$ cat config.mk
export PLATFORM = ihp-sg13g2
export DESIGN_NAME = fft_stage_sequencer_flat
export DESIGN_NICKNAME = d
export VERILOG_FILES = /design/src/rtl/fft_stage_sequencer_pkg.sv /design/src/rtl/fft_stage_sequencer_if.sv /design/src/rtl/fft_stage_addr_gen.sv /design/src/rtl/fft_stage_sequencer.sv /design/src/flat_wrapper.sv
export SDC_FILE = /design/constraint.sdc
export NUM_CORES = 1
export LEC_CHECK = 0
export BUFFER_PORTS_ARGS = -buffer_cell sg13g2_buf_2
export CORE_MARGIN = 24
export CORE_UTILIZATION = 51
export CTS_CLUSTER_SIZE = 4
export DETAILED_ROUTE_END_ITERATION = 7
export GPL_TIMING_DRIVEN = 0
export MAX_ROUTING_LAYER = Metal4
export PLACE_DENSITY = 0.78
export SLEW_MARGIN = 20
export SYNTH_ARGS = -nofsm -noshare
export SYNTH_HDL_FRONTEND = slang
export SYNTH_HIERARCHICAL = 1
export SYNTH_SLANG_ARGS = --single-unit
$ cat constraint.sdc
create_clock -name clk -period 1.2 [get_ports clk]
set_input_delay 0.36 -clock clk [delete_from_list [all_inputs] [get_ports clk]]
set_output_delay 0.36 -clock clk [all_outputs]
set_load 0.02 [all_outputs]
$ cat src/rtl/fft_stage_sequencer_pkg.sv
// Shared types and helpers for the radix-2 block-floating-point FFT stage sequencer.
package fft_pkg;

  typedef enum logic [2:0] {
    IDLE,
    CLEAR,
    ISSUE,
    DRAIN,
    CAPTURE,
    DONE
  } seq_state_e;

  localparam logic [1:0] CTRL_FIRST = 2'b01;
  localparam logic [1:0] CTRL_LAST  = 2'b10;

  function automatic int BFLY_PER_STAGE(input int n);
    return 1 << (n - 1);
  endfunction

endpackage

$ cat src/rtl/fft_stage_sequencer_if.sv
// Sequencer <-> butterfly unit connection: issue/control towards the butterfly, write-back status back.
interface fft_stage_sequencer_if #(
  parameter int FFT_N             = 10,
  parameter int FFT_MAX_BIT_WIDTH = 5
);
  localparam int AW = (FFT_N > 1) ? FFT_N - 1 : 1;

  logic                         iact;
  logic [1:0]                   ictrl;
  logic [AW-1:0]                MemAddr;
  logic [AW-1:0]                twiddleFactorAddr;
  logic                         evenOdd;
  logic                         ifft;
  logic                         clr_bfp;
  logic [FFT_MAX_BIT_WIDTH-1:0] ibfp;
  logic                         oact;
  logic [FFT_MAX_BIT_WIDTH-1:0] max_bit_width_current_FFT_stage;

  modport master (
    output iact, ictrl, MemAddr, twiddleFactorAddr, evenOdd, ifft, clr_bfp, ibfp,
    input  oact, max_bit_width_current_FFT_stage
  );

  modport slave (
    input  iact, ictrl, MemAddr, twiddleFactorAddr, evenOdd, ifft, clr_bfp, ibfp,
    output oact, max_bit_width_current_FFT_stage
  );
endinterface

$ cat src/rtl/fft_stage_addr_gen.sv
// Registered butterfly read address, twiddle index and first/last flags from butterfly index k and stage.
module fft_stage_addr_gen
  import fft_pkg::*;
#(
  parameter int FFT_N = 10,
  parameter int AW    = 9,
  parameter int SW    = 4
) (
  input  logic          clk,
  input  logic          reset,
  input  logic          en,
  input  logic [AW-1:0] k,
  input  logic [SW-1:0] stage,
  output logic [AW-1:0] mem_addr,
  output logic [AW-1:0] twiddle_addr,
  output logic [1:0]    ictrl
);
  localparam logic [AW-1:0] K_LAST = AW'(BFLY_PER_STAGE(FFT_N) - 1);

  // Each stage keeps one more high-order bit of k as the twiddle index.
  logic [AW-1:0] tw_mask;
  logic [1:0]    ictrl_next;

  always_comb begin
    tw_mask    = ~({AW{1'b1}} >> stage);
    ictrl_next = 2'b00;
    if (k == '0)     ictrl_next = ictrl_next | CTRL_FIRST;
    if (k == K_LAST) ictrl_next = ictrl_next | CTRL_LAST;
  end

  always_ff @(posedge clk) begin
    if (reset || !en) begin
      mem_addr     <= '0;
      twiddle_addr <= '0;
      ictrl        <= 2'b00;
    end else begin
      mem_addr     <= k;
      twiddle_addr <= k & tw_mask;
      ictrl        <= ictrl_next;
    end
  end
endmodule

$ cat src/rtl/fft_stage_sequencer.sv
// Radix-2 BFP FFT stage sequencer: issues butterflies per stage, waits for write-back, carries bit width forward.
// Optional FFT_STAGE_SEQ_BLKEXP_EN adds the block_exp output with its per-transform exponent accumulator.
module fft_stage_sequencer
  import fft_pkg::*;
#(
  parameter int FFT_N             = 10,
  parameter int FFT_DW            = 16,
  parameter int FFT_MAX_BIT_WIDTH = 5
) (
  input  logic                                           clk,
  input  logic                                           reset,
  input  logic                                           start,
  input  logic                                           ifft_req,
  input  logic [FFT_MAX_BIT_WIDTH-1:0]                   ibfp_init,
  output logic                                           busy,
  output logic                                           done,
  output logic [((FFT_N > 1) ? $clog2(FFT_N) : 1)-1:0]   stage,
  output logic                                           seq_err,
`ifdef FFT_STAGE_SEQ_BLKEXP_EN
  output logic [$clog2(FFT_N*FFT_DW):0]                  block_exp,
`endif
  fft_stage_sequencer_if.master                          bf
);
  localparam int AW = (FFT_N > 1) ? FFT_N - 1 : 1;
  localparam int SW = (FFT_N > 1) ? $clog2(FFT_N) : 1;
  localparam int CW = FFT_N;
  localparam logic [CW-1:0] NB         = CW'(BFLY_PER_STAGE(FFT_N));
  localparam logic [AW-1:0] K_LAST     = AW'(BFLY_PER_STAGE(FFT_N) - 1);
  localparam logic [SW-1:0] LAST_STAGE = SW'(FFT_N - 1);

  seq_state_e               state_reg, state_next;
  logic [AW-1:0]            k_reg, k_next;
  logic [SW-1:0]            stage_reg, stage_next;
  logic [CW-1:0]            oact_cnt_reg, oact_cnt_next;
  logic                     seq_err_reg, seq_err_next;
  logic                     ignore_oact_reg, ignore_oact_next;
  logic                     busy_reg, done_reg, iact_reg, clr_bfp_reg, ifft_reg;
  logic [FFT_MAX_BIT_WIDTH-1:0] ibfp_reg;
  logic                     oact_extra, oact_count;

  always_comb begin
    state_next       = state_reg;
    k_next           = k_reg;
    stage_next       = stage_reg;
    oact_cnt_next    = oact_cnt_reg;
    seq_err_next     = seq_err_reg;
    ignore_oact_next = ignore_oact_reg;
    // Write-backs still in flight from an aborted run are swallowed until the next start.
    oact_extra = bf.oact && !ignore_oact_reg &&
                 (state_reg == IDLE || state_reg == CLEAR || oact_cnt_reg == NB);
    oact_count = bf.oact && (state_reg == ISSUE || state_reg == DRAIN) && (oact_cnt_reg != NB);
    if (oact_extra) seq_err_next = 1'b1;
    if (oact_count) oact_cnt_next = oact_cnt_reg + CW'(1);

    case (state_reg)
      IDLE: if (start) begin
        state_next       = CLEAR;
        stage_next       = '0;
        ignore_oact_next = 1'b0;
      end
      CLEAR: begin
        state_next    = ISSUE;
        k_next        = '0;
        oact_cnt_next = '0;
      end
      ISSUE: begin
        if (k_reg == K_LAST) state_next = DRAIN;
        else                 k_next     = k_reg + AW'(1);
      end
      DRAIN: if (oact_cnt_next == NB) state_next = CAPTURE;
      CAPTURE: begin
        if (stage_reg == LAST_STAGE) begin
          state_next = DONE;
        end else begin
          state_next = CLEAR;
          stage_next = stage_reg + SW'(1);
        end
      end
      DONE:    state_next = IDLE;
      default: state_next = IDLE;
    endcase
  end

  always_ff @(posedge clk) begin
    if (reset) begin
      state_reg       <= IDLE;
      k_reg           <= '0;
      stage_reg       <= '0;
      oact_cnt_reg    <= '0;
      seq_err_reg     <= 1'b0;
      ignore_oact_reg <= 1'b1;
      busy_reg        <= 1'b0;
      done_reg        <= 1'b0;
      iact_reg        <= 1'b0;
      clr_bfp_reg     <= 1'b0;
      ifft_reg        <= 1'b0;
      ibfp_reg        <= '0;
    end else begin
      state_reg       <= state_next;
      k_reg           <= k_next;
      stage_reg       <= stage_next;
      oact_cnt_reg    <= oact_cnt_next;
      seq_err_reg     <= seq_err_next;
      ignore_oact_reg <= ignore_oact_next;
      busy_reg        <= (state_next != IDLE) && (state_next != DONE);
      done_reg        <= (state_next == DONE);
      iact_reg        <= (state_next == ISSUE);
      clr_bfp_reg     <= (state_next == CLEAR);
      if (state_reg == IDLE && start) begin
        ifft_reg <= ifft_req;
        ibfp_reg <= ibfp_init;
      end else if (state_reg == CAPTURE) begin
        ibfp_reg <= bf.max_bit_width_current_FFT_stage;
      end
    end
  end

`ifdef FFT_STAGE_SEQ_BLKEXP_EN
  localparam int BEW = $clog2(FFT_N*FFT_DW) + 1;
  localparam logic [FFT_MAX_BIT_WIDTH-1:0] HEADROOM = FFT_MAX_BIT_WIDTH'(FFT_DW - 2);
  logic [BEW-1:0] block_exp_reg;

  // Growth beyond the headroom threshold in each stage becomes exponent.
  always_ff @(posedge clk) begin
    if (reset) begin
      block_exp_reg <= '0;
    end else if (state_reg == IDLE && start) begin
      block_exp_reg <= '0;
    end else if (state_reg == CAPTURE && bf.max_bit_width_current_FFT_stage > HEADROOM) begin
      block_exp_reg <= block_exp_reg + BEW'(bf.max_bit_width_current_FFT_stage - HEADROOM);
    end
  end

  assign block_exp = block_exp_reg;
`endif

  fft_stage_addr_gen #(.FFT_N(FFT_N), .AW(AW), .SW(SW)) u_addr_gen (
    .clk          (clk),
    .reset        (reset),
    .en           (state_next == ISSUE),
    .k            (k_next),
    .stage        (stage_next),
    .mem_addr     (bf.MemAddr),
    .twiddle_addr (bf.twiddleFactorAddr),
    .ictrl        (bf.ictrl)
  );

  assign busy       = busy_reg;
  assign done       = done_reg;
  assign stage      = stage_reg;
  assign seq_err    = seq_err_reg;
  assign bf.iact    = iact_reg;
  assign bf.clr_bfp = clr_bfp_reg;
  assign bf.ifft    = ifft_reg;
  assign bf.ibfp    = ibfp_reg;
  assign bf.evenOdd = stage_reg[0];
endmodule
$ cat src/flat_wrapper.sv
// flat-port wrapper written by rule: the top's interface ports become plain ports
module fft_stage_sequencer_flat import fft_pkg::*;
#(
  parameter int FFT_N             = 10,
  parameter int FFT_DW            = 16,
  parameter int FFT_MAX_BIT_WIDTH = 5
)
  (clk, reset, start, ifft_req, ibfp_init, busy, done, stage, seq_err, bf_iact, bf_ictrl, bf_MemAddr, bf_twiddleFactorAddr, bf_evenOdd, bf_ifft, bf_clr_bfp, bf_ibfp, bf_oact, bf_max_bit_width_current_FFT_stage);
  fft_stage_sequencer_if #(.FFT_N(FFT_N), .FFT_MAX_BIT_WIDTH(FFT_MAX_BIT_WIDTH)) bf_i ();
  input  logic clk;
  input  logic reset;
  input  logic start;
  input  logic ifft_req;
  input  logic [FFT_MAX_BIT_WIDTH-1:0] ibfp_init;
  output logic busy;
  output logic done;
  output logic [((FFT_N > 1) ? $clog2(FFT_N) : 1)-1:0] stage;
  output logic seq_err;
  output wire logic [$bits(bf_i.iact)-1:0] bf_iact;
  output wire logic [$bits(bf_i.ictrl)-1:0] bf_ictrl;
  output wire logic [$bits(bf_i.MemAddr)-1:0] bf_MemAddr;
  output wire logic [$bits(bf_i.twiddleFactorAddr)-1:0] bf_twiddleFactorAddr;
  output wire logic [$bits(bf_i.evenOdd)-1:0] bf_evenOdd;
  output wire logic [$bits(bf_i.ifft)-1:0] bf_ifft;
  output wire logic [$bits(bf_i.clr_bfp)-1:0] bf_clr_bfp;
  output wire logic [$bits(bf_i.ibfp)-1:0] bf_ibfp;
  input wire logic [$bits(bf_i.oact)-1:0] bf_oact;
  input wire logic [$bits(bf_i.max_bit_width_current_FFT_stage)-1:0] bf_max_bit_width_current_FFT_stage;
  assign bf_iact = bf_i.iact;
  assign bf_ictrl = bf_i.ictrl;
  assign bf_MemAddr = bf_i.MemAddr;
  assign bf_twiddleFactorAddr = bf_i.twiddleFactorAddr;
  assign bf_evenOdd = bf_i.evenOdd;
  assign bf_ifft = bf_i.ifft;
  assign bf_clr_bfp = bf_i.clr_bfp;
  assign bf_ibfp = bf_i.ibfp;
  assign bf_i.oact = bf_oact;
  assign bf_i.max_bit_width_current_FFT_stage = bf_max_bit_width_current_FFT_stage;
  fft_stage_sequencer #(.FFT_N(FFT_N), .FFT_DW(FFT_DW), .FFT_MAX_BIT_WIDTH(FFT_MAX_BIT_WIDTH)) u_core (.clk(clk), .reset(reset), .start(start), .ifft_req(ifft_req), .ibfp_init(ibfp_init), .busy(busy), .done(done), .stage(stage), .seq_err(seq_err), .bf(bf_i));
endmodule
==> results of run 1 <==
[power by group]
group          internal, W  switching, W  total (W)
Sequential         0.00267     0.0000161    0.00269
Combinational     0.000164      0.000206   0.000371
Clock              0.00110      0.000583    0.00168
[critical path: cells and delay by family, from the launching register on]
family	cells	cell delay, ns
buffers and inverters	4	0.38
AND/OR/NAND/NOR	4	0.43
flip-flops	1	0.20
multiplexers	1	0.22
[per-layer routing]
metal   GRT usage (%)  vias to the layer above  share of wire, %
Metal4          0.386                        0               6.6
Metal5              -                        -                 0
Metal1              -                     1509                 -
Metal2           17.9                     1287                55
Metal3           9.48                      114                38
[worst max path at each step]
| stage | from | cells past startpoint | to | slack [ns] |
|---|---|---|---|---|
| after floorplan | u_core/state_reg[1] | 7 | u_core/u_addr_gen/ictrl[1] | -0.01 |
| after global placement | start | 8 | u_core/u_addr_gen/twiddle_addr[7] | -0.23 |
| after detailed placement | start | 9 | u_core/u_addr_gen/twiddle_addr[7] | -0.41 |
| after CTS | u_core/state_reg[1] | 10 | u_core/u_addr_gen/ictrl[1] | -0.13 |
| after global routing | u_core/k_reg[1] | 8 | u_core/u_addr_gen/ictrl[0] | -0.21 |
| final | u_core/state_reg[1] | 9 | u_core/u_addr_gen/ictrl[0] | -0.14 |
[logic make-up after synthesis]
logic type	synth area share (%)
simple gates	28.7
buf+inv	5.02
xor+xnor	3.19
other cells	0.266
compound gates	9.77
flops	52.0
mux	0.997
[layout by cell type (no fill, tap or decap), types with 11 or more instances in the layout]
master / count
nor3_1: 17
buf_2: 63
inv_1: 29
buf_8: 21
tiehi: 58
a21oi_1: 23
dfrbpq_1: 52
buf_1: 67
nand2_1: 13
nor2_1: 25
o21ai_1: 11
[repair_timing]
item,in CTS,in global routing
endpoints found under the setup margin,37,46
gates resized for setup,41,16
setup buffers,27,27
pin swaps,23,29
[through the flow]
| step | instance area [µm²] | instances | setup WS (ns) | util [%] | TNS, ns |
|---|---|---|---|---|---|
| finish | 7590 | 532 | -0.138 | 74.8 | -1.20 |
| global route | 7590 | 532 | -0.215 | 74.8 | -2.84 |
| CTS | 7300 | 505 | -0.134 | 72.0 | -1.04 |
| detailed placement | 6440 | 447 | -0.414 | 63.5 | -11.38 |
| global placement | 6340 | 433 | -0.230 | 62.5 | -2.38 |
| floorplan | 5890 | 383 | -0.0121 | - | -0.0216 |
[cell type report]
cell class                 count  area (µm²)  area share (%)
buffer                        13         127            1.67
clock buffer                  26         457            6.03
clock inverter                 6        32.7           0.430
inverter                      23         125            1.65
multi-input combinational    230        2490            32.8
sequential                    58        2850            37.6
tie                           58         421            5.55
timing repair buffer         118        1090            14.3
==> flow_metrics.py, run 1 <==
metrics = {
    "die": {
        "ios": 51,
        "row_count": 26,
        "core_area_um2": 10100,
        "die_h_um": 151,
        "nWellTaps": 0,
        "start_util_pct": 53.8,
        "die_area_um2": 22900,
        "die_w_um": 151,
    },
    "hold_path": {
        "min_from": "ifft_req",
        "hold_path.class": "in -> reg",
        "min_path_cells": 3,
        "hold_end": "u_core/bf.ifft",
    },
    "sta": {
        "post-route-period-util_pct": 112,
        "setup_viol": 19,
        "hold_viol": 0,
        "worst_slack_ns": -0.138,
        "relSlewSlack_pct": 90.3,
        "grt_setup_unrepaired": "yes",
        "finalCriticalPeriod_ns": 1.34,
        "holdWs_ns": 0.209,
        "skew_ns": 0.00589,
        "slew_viol_final": 0,
        "max_freq_mhz": 747,
        "drv_fanout": 1,
        "tightest_slew_ns": 0.243,
    },
    "run_status": {
        "violations": "max-fanout violations, negative setup slack",
        "status": "complete, but fails checks",
    },
    "grt": {
        "grt.overflow.total": 0,
        "grt_use_total_pct": 9.28,
        "grt_pass1_vias": 2822,
        "grt_max_degree": 17,
        "grt_pass1_wl_mm": 17.9,
        "antenna_found_initial": 0,
    },
    "synthesis": {
        "ys_ff_latch": 58,
        "yosys.cell_count.top_type": "dfrbpq_1",
        "synth-seq-area-share_pct": 52.0,
        "ys_types": 35,
        "yosys.area.top_type": "dfrbpq_1",
        "ys_warn_count": 5,
        "netlist_instances": 327,
        "synth.top_cells.by_count": "dfrbpq_1 (58), nor2_1 (34), a21oi_1 (23), inv_1 (23)",
        "synth_top_area_share_pct": 52.0,
        "syn-cell-area_um2": 5460,
        "ys_dominant_reg_cell": "dfrbpq_1",
        "synth.area.top_cells": "dfrbpq_1 (52%), nor2_1 (4.5%), a21oi_1 (3.8%), nor3_1 (3.5%), nand2_1 (2.8%)",
        "avgSynthCellArea_um2": 16.7,
    },
    "route": {
        "routed_wl_mm": 11.8,
        "ant_nets": 0,
        "wl_metal3_mm": 4.53,
        "wl_metal4_um": 773,
        "wl_per_cell_um": 22.2,
        "first_iter_violations": 227,
        "drc": 0,
        "avgViaCountPerCell": 5.47,
        "dr.pass1.iters": 5,
        "wl_metal2_mm": 6.50,
        "vias": 2910,
    },
    "setup_path": {
        "reg2reg_to": "u_core/u_addr_gen/ictrl[0]",
        "path_cells": "buf_8, buf_16, nand3b_1, buf_2, nor3_2, buf_2, mux2_2, nor2_2, and4_1",
        "cpMostUsedCell": "buf_2",
        "r2r_slack_ns": -0.14,
        "slowest_delay_ns": 0.22,
        "ff2ff_path_depth": 9,
        "worst_setup_path_end_kind": "flop",
        "arrival_ns": 1.55,
        "reg2reg_from": "u_core/state_reg[1]",
        "path_class": "reg -> reg",
        "cp_max_fo": 4,
        "crit_required_ns": 1.41,
        "startpoint_type": "flop",
        "critical_path.slowest_cell": "mux2_2",
    },
    "pwr": {
        "p_leak_nw": 208,
        "peakVddDrop_v": 0.00686,
        "finalPower_w": 0.00475,
        "power_density_nw_per_um2": 625,
    },
    "finish": {
        "syn2layout_area_growth_pct": 39.0,
        "drive_above_1_share_pct": 25.2,
        "nets": 534,
        "largest_reg_flops": 10,
        "fill_cells": 445,
        "diodes": 0,
    },
    "clock_network": {
        "hold_buffers": 0,
        "clk_transition_reported_paths_ns": 0.03,
        "cts_tree": "built",
        "cts.sinks": 58,
        "clockBufferDepth": 2,
        "h-tree-depth": 4,
        "cts_made_buffers": 17,
        "clk_latency_ns": 0.33,
        "cts_root_buf": "buf_4",
    },
    "place": {
        "hpwl_mm": 8.29,
        "place.gp.congestion": 0.600,
        "portBuffers": 50,
    },
    "flow_run": {
        "drv_cap": 0,
    },
}
Power figures use the tool's default switching activity.
==> run 2: changes to the inputs <==
--- a/config.mk
+++ b/config.mk
@@ -6,13 +6,15 @@
 export NUM_CORES = 1
 export LEC_CHECK = 0
 export BUFFER_PORTS_ARGS = -buffer_cell sg13g2_buf_2
+export CELL_PAD_IN_SITES_DETAIL_PLACEMENT = 0
+export CELL_PAD_IN_SITES_GLOBAL_PLACEMENT = 1
 export CORE_MARGIN = 24
-export CORE_UTILIZATION = 51
+export CORE_UTILIZATION = 41
 export CTS_CLUSTER_SIZE = 4
 export DETAILED_ROUTE_END_ITERATION = 7
 export GPL_TIMING_DRIVEN = 0
 export MAX_ROUTING_LAYER = Metal4
-export PLACE_DENSITY = 0.78
+export PLACE_DENSITY = 0.79
 export SLEW_MARGIN = 20
 export SYNTH_ARGS = -nofsm -noshare
 export SYNTH_HDL_FRONTEND = slang
==> run 2 against run 1 <==
Against the previous run:
- the run still ends with max-fanout violations, negative setup slack unresolved
- critical path depth rose by 3
- final cell count rose by 0.94%
- sequential share of layout area fell by 0.52 points
- count of clock-buffer cells in the layout fell by 1
- fmax fell by 4.0%
- first-iteration DRC count fell by 16%
- worst hold slack got worse by 0.013 ns
- combinational power rose by 2%
- flip-flop and latch count did not move
- utilization fell by 14 points
- critical path type unchanged
- largest power group unchanged
==> flow_metrics.py, run 2 (synthesis gave the netlist of run 1 again) <==
metrics = {
    "grt": {
        "grt_pass1_vias": 2957,
        "grt_max_degree": 17,
        "grt.overflow.total": 0,
        "grt_use_total_pct": 8.74,
        "grt_pass1_wl_mm": 18.7,
        "antenna_found_initial": 0,
    },
    "route": {
        "routed_wl_mm": 11.9,
        "avgViaCountPerCell": 5.35,
        "drc": 0,
        "dr.pass1.iters": 6,
        "vias": 2874,
        "ant_nets": 0,
        "wl_per_cell_um": 22.2,
        "first_iter_violations": 190,
    },
    "setup_path": {
        "path_cells": "buf_2, buf_8, nand2b_2, buf_1, nor3_2, buf_2, a21o_1, nor2_2, buf_2, nand3b_1, buf_2, a21oi_2",
        "crit_required_ns": 1.41,
        "cpMostUsedCell": "buf_2",
        "critical_path.slowest_cell": "dfrbpq_2",
        "arrival_ns": 1.60,
        "r2r_slack_ns": -0.19,
        "worst_setup_path_end_kind": "flop",
        "slowest_delay_ns": 0.19,
        "reg2reg_from": "u_core/state_reg[1]",
        "ff2ff_path_depth": 12,
        "cp_max_fo": 4,
        "reg2reg_to": "u_core/u_addr_gen/twiddle_addr[8]",
        "startpoint_type": "flop",
        "path_class": "reg -> reg",
    },
    "pwr": {
        "p_leak_nw": 352,
        "power_density_nw_per_um2": 620,
        "finalPower_w": 0.00477,
        "peakVddDrop_v": 0.00980,
    },
    "hold_path": {
        "hold_end": "u_core/bf.ifft",
        "min_from": "ifft_req",
        "hold_path.class": "in -> reg",
        "min_path_cells": 3,
    },
    "die": {
        "die_w_um": 163,
        "ios": 51,
        "die_h_um": 163,
        "row_count": 29,
        "start_util_pct": 43.2,
        "core_area_um2": 12600,
        "nWellTaps": 0,
        "die_area_um2": 26700,
    },
    "sta": {
        "tightest_slew_ns": 0.258,
        "worst_slack_ns": -0.195,
        "skew_ns": 0.00691,
        "post-route-period-util_pct": 116,
        "finalCriticalPeriod_ns": 1.39,
        "drv_fanout": 1,
        "hold_viol": 0,
        "slew_viol_final": 0,
        "setup_viol": 21,
        "max_freq_mhz": 717,
        "relSlewSlack_pct": 89.7,
        "grt_setup_unrepaired": "yes",
    },
    "clock_network": {
        "hold_buffers": 0,
        "clk_latency_ns": 0.33,
        "cts.sinks": 58,
        "h-tree-depth": 4,
        "cts_tree": "built",
        "cts_root_buf": "buf_4",
        "cts_made_buffers": 17,
        "clockBufferDepth": 2,
        "clk_transition_reported_paths_ns": 0.03,
    },
    "place": {
        "hpwl_mm": 8.19,
        "pre_cts_slack_ns": -0.432,
        "place.gp.congestion": 0.639,
        "portBuffers": 50,
    },
    "finish": {
        "fin_util_pct": 60.9,
        "diodes": 0,
        "largest_reg_flops": 10,
        "fill_cells": 694,
        "nets": 540,
        "syn2layout_area_growth_pct": 40.9,
        "final_cell_mix": "buf_1 (67), buf_2 (65), tiehi (58)",
        "mostFrequentLayoutCell": "buf_1",
        "drive_above_1_share_pct": 25.7,
    },
    "run_status": {
        "violations": "max-fanout violations, negative setup slack",
        "status": "complete, but fails checks",
    },
    "flow_run": {
        "drv_cap": 0,
    },
}
## run 2: cell count changes in the layout (fill, tap and decap cells not counted), sizes merged
cell | before | now
buf | 157 | 162
## run 2: area by class of cell
type / count / area [µm²] / area share, %
clock buffer: 25 / 450 / 5.85
buffer: 12 / 145 / 1.89
inverter: 23 / 125 / 1.63
multi-input combinational: 230 / 2470 / 32.1
tie: 58 / 421 / 5.47
sequential: 58 / 2850 / 37.1
timing repair buffer: 125 / 1200 / 15.5
clock inverter: 6 / 32.7 / 0.424
## run 2: routing by layer
metal	vias up	wire [µm]	GRT usage, %
Metal1	1525	-	-
Metal2	1260	6290	15.9
Metal3	89	5000	9.62
Metal4	0	596	0.409
Metal5	-	0	-
## run 2: worst max-delay path, delay by kind of cell (launching register included)
family / cells / cell delay (ns)
buf+inv: 6 / 0.58
compound gates: 2 / 0.20
flops: 1 / 0.19
simple gates: 4 / 0.32
## run 2: per-stage QoR
step	std cells	area, µm²	setup TNS [ns]	hold WS (ns)
after floorplan	383	5890	-0.0216	0.279
after global placement	433	6340	-3.00	0.287
after detailed placement	447	6440	-12.13	0.291
after CTS	525	7520	-0.788	0.176
after global routing	537	7690	-3.92	0.171
final	537	7690	-2.06	0.196
## run 2: report_power, final
group	switching (W)	internal (W)	total [W]
Clock	0.000607	0.00109	0.00170
Sequential	0.0000145	0.00267	0.00269
Combinational	0.000205	0.000175	0.000380
## run 2: worst max path at each step
stage / start / endpoint / slack (ns) / cells after the start
after floorplan: u_core/state_reg[1] / u_core/u_addr_gen/ictrl[1] / -0.01 / 7
after global placement: start / u_core/u_addr_gen/twiddle_addr[7] / -0.27 / 8
after detailed placement: start / u_core/u_addr_gen/twiddle_addr[7] / -0.43 / 9
after CTS: u_core/state_reg[1] / u_core/u_addr_gen/ictrl[1] / -0.12 / 8
after global routing: u_core/state_reg[1] / u_core/u_addr_gen/twiddle_addr[8] / -0.27 / 12
final: u_core/state_reg[1] / u_core/u_addr_gen/twiddle_addr[8] / -0.19 / 12
## run 2: what timing repair did
item                                    CTS  global route
pin swaps                                30            13
endpoints found under the setup margin   39            38
resized for setup                        49            18
setup buffers                            51            14
==> run 3: changes to the inputs <==
==> constraint.sdc (replaced) <==
create_clock -name clk -period 1.2 [get_ports clk]
set_input_delay 0 -clock clk [delete_from_list [all_inputs] [get_ports clk]]
set_output_delay 0 -clock clk [all_outputs]
set_load 0.02 [all_outputs]
==> run 3 against run 2 <==
Against the previous run:
- the flow still finishes with violations (max-fanout violations, negative setup slack)
- setup slack gained 0.018 ns
- final cell count increased by 3.2%
- clock skew fell by 0.0019 ns
- worst hold slack got worse by 0.11 ns
- first-iteration DRC count fell by 11%
- global-route usage decreased by 0.32 points
- sequential power barely moved
- register-to-register slack better by 0.02 ns
- critical path depth shrank 3
- die area is the same
- count of clock-buffer cells in the layout is the same
- largest cell class unchanged
- largest power group unchanged
==> flow_metrics.py, run 3 (synthesis gave the netlist of run 1 again) <==
metrics = {
    "sta": {
        "post-route-period-util_pct": 115,
        "grt_setup_unrepaired": "yes",
        "tightest_slew_ns": 0.236,
        "hold_viol": 0,
        "slew_viol_final": 0,
        "max_freq_mhz": 726,
        "worst_slack_ns": -0.177,
        "finalCriticalPeriod_ns": 1.38,
        "drv_fanout": 1,
        "setup_viol": 18,
        "tns_ns": -1.40,
        "relSlewSlack_pct": 90.6,
        "skew_ns": 0.00504,
    },
    "route": {
        "wl_per_cell_um": 21.4,
        "routed_wl_mm": 11.8,
        "avgViaCountPerCell": 5.37,
        "first_iter_violations": 170,
        "drc": 0,
        "vias": 2977,
        "dr.pass1.iters": 4,
        "ant_nets": 0,
    },
    "setup_path": {
        "arrival_ns": 1.60,
        "worst_setup_path_end_kind": "flop",
        "cp_max_fo": 3,
        "path_class": "reg -> reg",
        "crit_required_ns": 1.42,
        "startpoint_type": "flop",
    },
    "finish": {
        "final_cell_mix": "buf_1 (72), buf_2 (63), tiehi (58)",
        "regArea_um2": 2850,
        "fin_util_pct": 63.0,
        "syn2layout_area_growth_pct": 45.8,
        "largest_reg_flops": 10,
        "mostFrequentLayoutCell": "buf_1",
        "drive_above_1_share_pct": 25.5,
        "nets": 557,
        "fill_cells": 658,
        "multi_input_area_um2": 2480,
        "diodes": 0,
    },
    "die": {
        "core_area_um2": 12600,
        "die_h_um": 163,
        "ios": 51,
        "start_util_pct": 43.2,
        "nWellTaps": 0,
        "die_w_um": 163,
        "row_count": 29,
        "die_area_um2": 26700,
    },
    "flow_run": {
        "drv_cap": 0,
    },
    "clock_network": {
        "cts.sinks": 58,
        "cts_tree": "built",
        "cts_made_buffers": 17,
        "clk_latency_ns": 0.33,
        "clk_transition_reported_paths_ns": 0.03,
        "clockBufferDepth": 2,
        "cts_root_buf": "buf_4",
        "h-tree-depth": 4,
    },
    "grt": {
        "antenna_found_initial": 0,
        "grt_max_degree": 17,
        "grt_pass1_vias": 2912,
        "grt.overflow.total": 0,
        "grt_use_total_pct": 8.42,
        "grt_pass1_wl_mm": 18.2,
    },
    "pwr": {
        "p_leak_nw": 344,
        "peakVddDrop_v": 0.0105,
        "power_density_nw_per_um2": 604,
    },
    "place": {
        "place.gp.congestion": 0.649,
        "hpwl_mm": 8.02,
        "portBuffers": 50,
    },
    "run_status": {
        "violations": "max-fanout violations, negative setup slack",
        "status": "complete, but fails checks",
    },
    "hold_path": {
        "hold_path.class": "in -> reg",
    },
}
[run 3: cell types whose count changed in the layout (fill, tap and decap cells not counted), moves of 2 or more]
cell	delta
buf_1	+5
buf_2	-2
dlygate4sd3_1	+14
nor2_1	-3
nor2_2	+3
[run 3: per-stage QoR]
stage	hold WS [ns]	cell area [µm²]	worst slack, ns	instances	total power [W]
6_report	0.0829	7960	-0.177	554	0.00481
5_1_grt	0.0975	7960	-0.242	554	0.00500
4_1_cts	0.00938	7610	-0.106	532	0.00480
3_5_place_dp	0.178	6440	-0.415	447	0.00301
3_3_place_gp	0.175	6340	-0.201	433	0.00299
2_1_floorplan	0.106	5890	-0.0121	383	0.00290
[run 3: final cells by class]
type,instances,share of cell area [%]
Timing Repair Buffer,142,18.2
Buffer,12,1.82
Clock inverter,6,0.410
Inverter,23,1.60
Sequential cell,58,35.8
Clock buffer,25,5.65
Tie cell,58,5.29
Multi-Input combinational cell,230,31.2
[run 3: critical path, stage by stage (launching register included)]
cell	delay, ns
dfrbpq_2	0.19
buf_8	0.08
buf_16	0.06
nand3b_1	0.10
or4_1	0.22
xnor2_1	0.11
o21ai_1	0.20
nand3b_1	0.18
buf_1	0.10
inv_1	0.03
[run 3: power breakdown]
group	switching [W]	internal (W)	total [W]
clock network	0.000595	0.00109	0.00169
registers	0.0000140	0.00267	0.00269
logic	0.000220	0.000217	0.000437
total	0.000828	0.00398	0.00481
[run 3: timing repair]
action	CTS	global route
pin swaps	31	31
gates resized for setup	36	35
hold buffers	13	1
endpoints found under the setup margin	36	32
setup buffers	42	23
hold endpoints to repair	13	1
[run 3: metal layers]
layer	up-vias	global-route usage, %	wire (µm)
Metal5	-	-	0
Metal3	101	9.06	4830
Metal4	0	0.0682	428
Metal2	1317	15.9	6570
Metal1	1559	-	-
[run 3: final timing paths]
path / from / to / slack, ns / cells past startpoint
min reg2reg: u_core/seq_err / u_core/seq_err / 0.29 / 2
min: reset / u_core/k_reg[3] / 0.08 / 4
max: u_core/state_reg[1] / u_core/u_addr_gen/mem_addr[5] / -0.18 / 9
max reg2reg: u_core/state_reg[1] / u_core/u_addr_gen/mem_addr[5] / -0.18 / 9
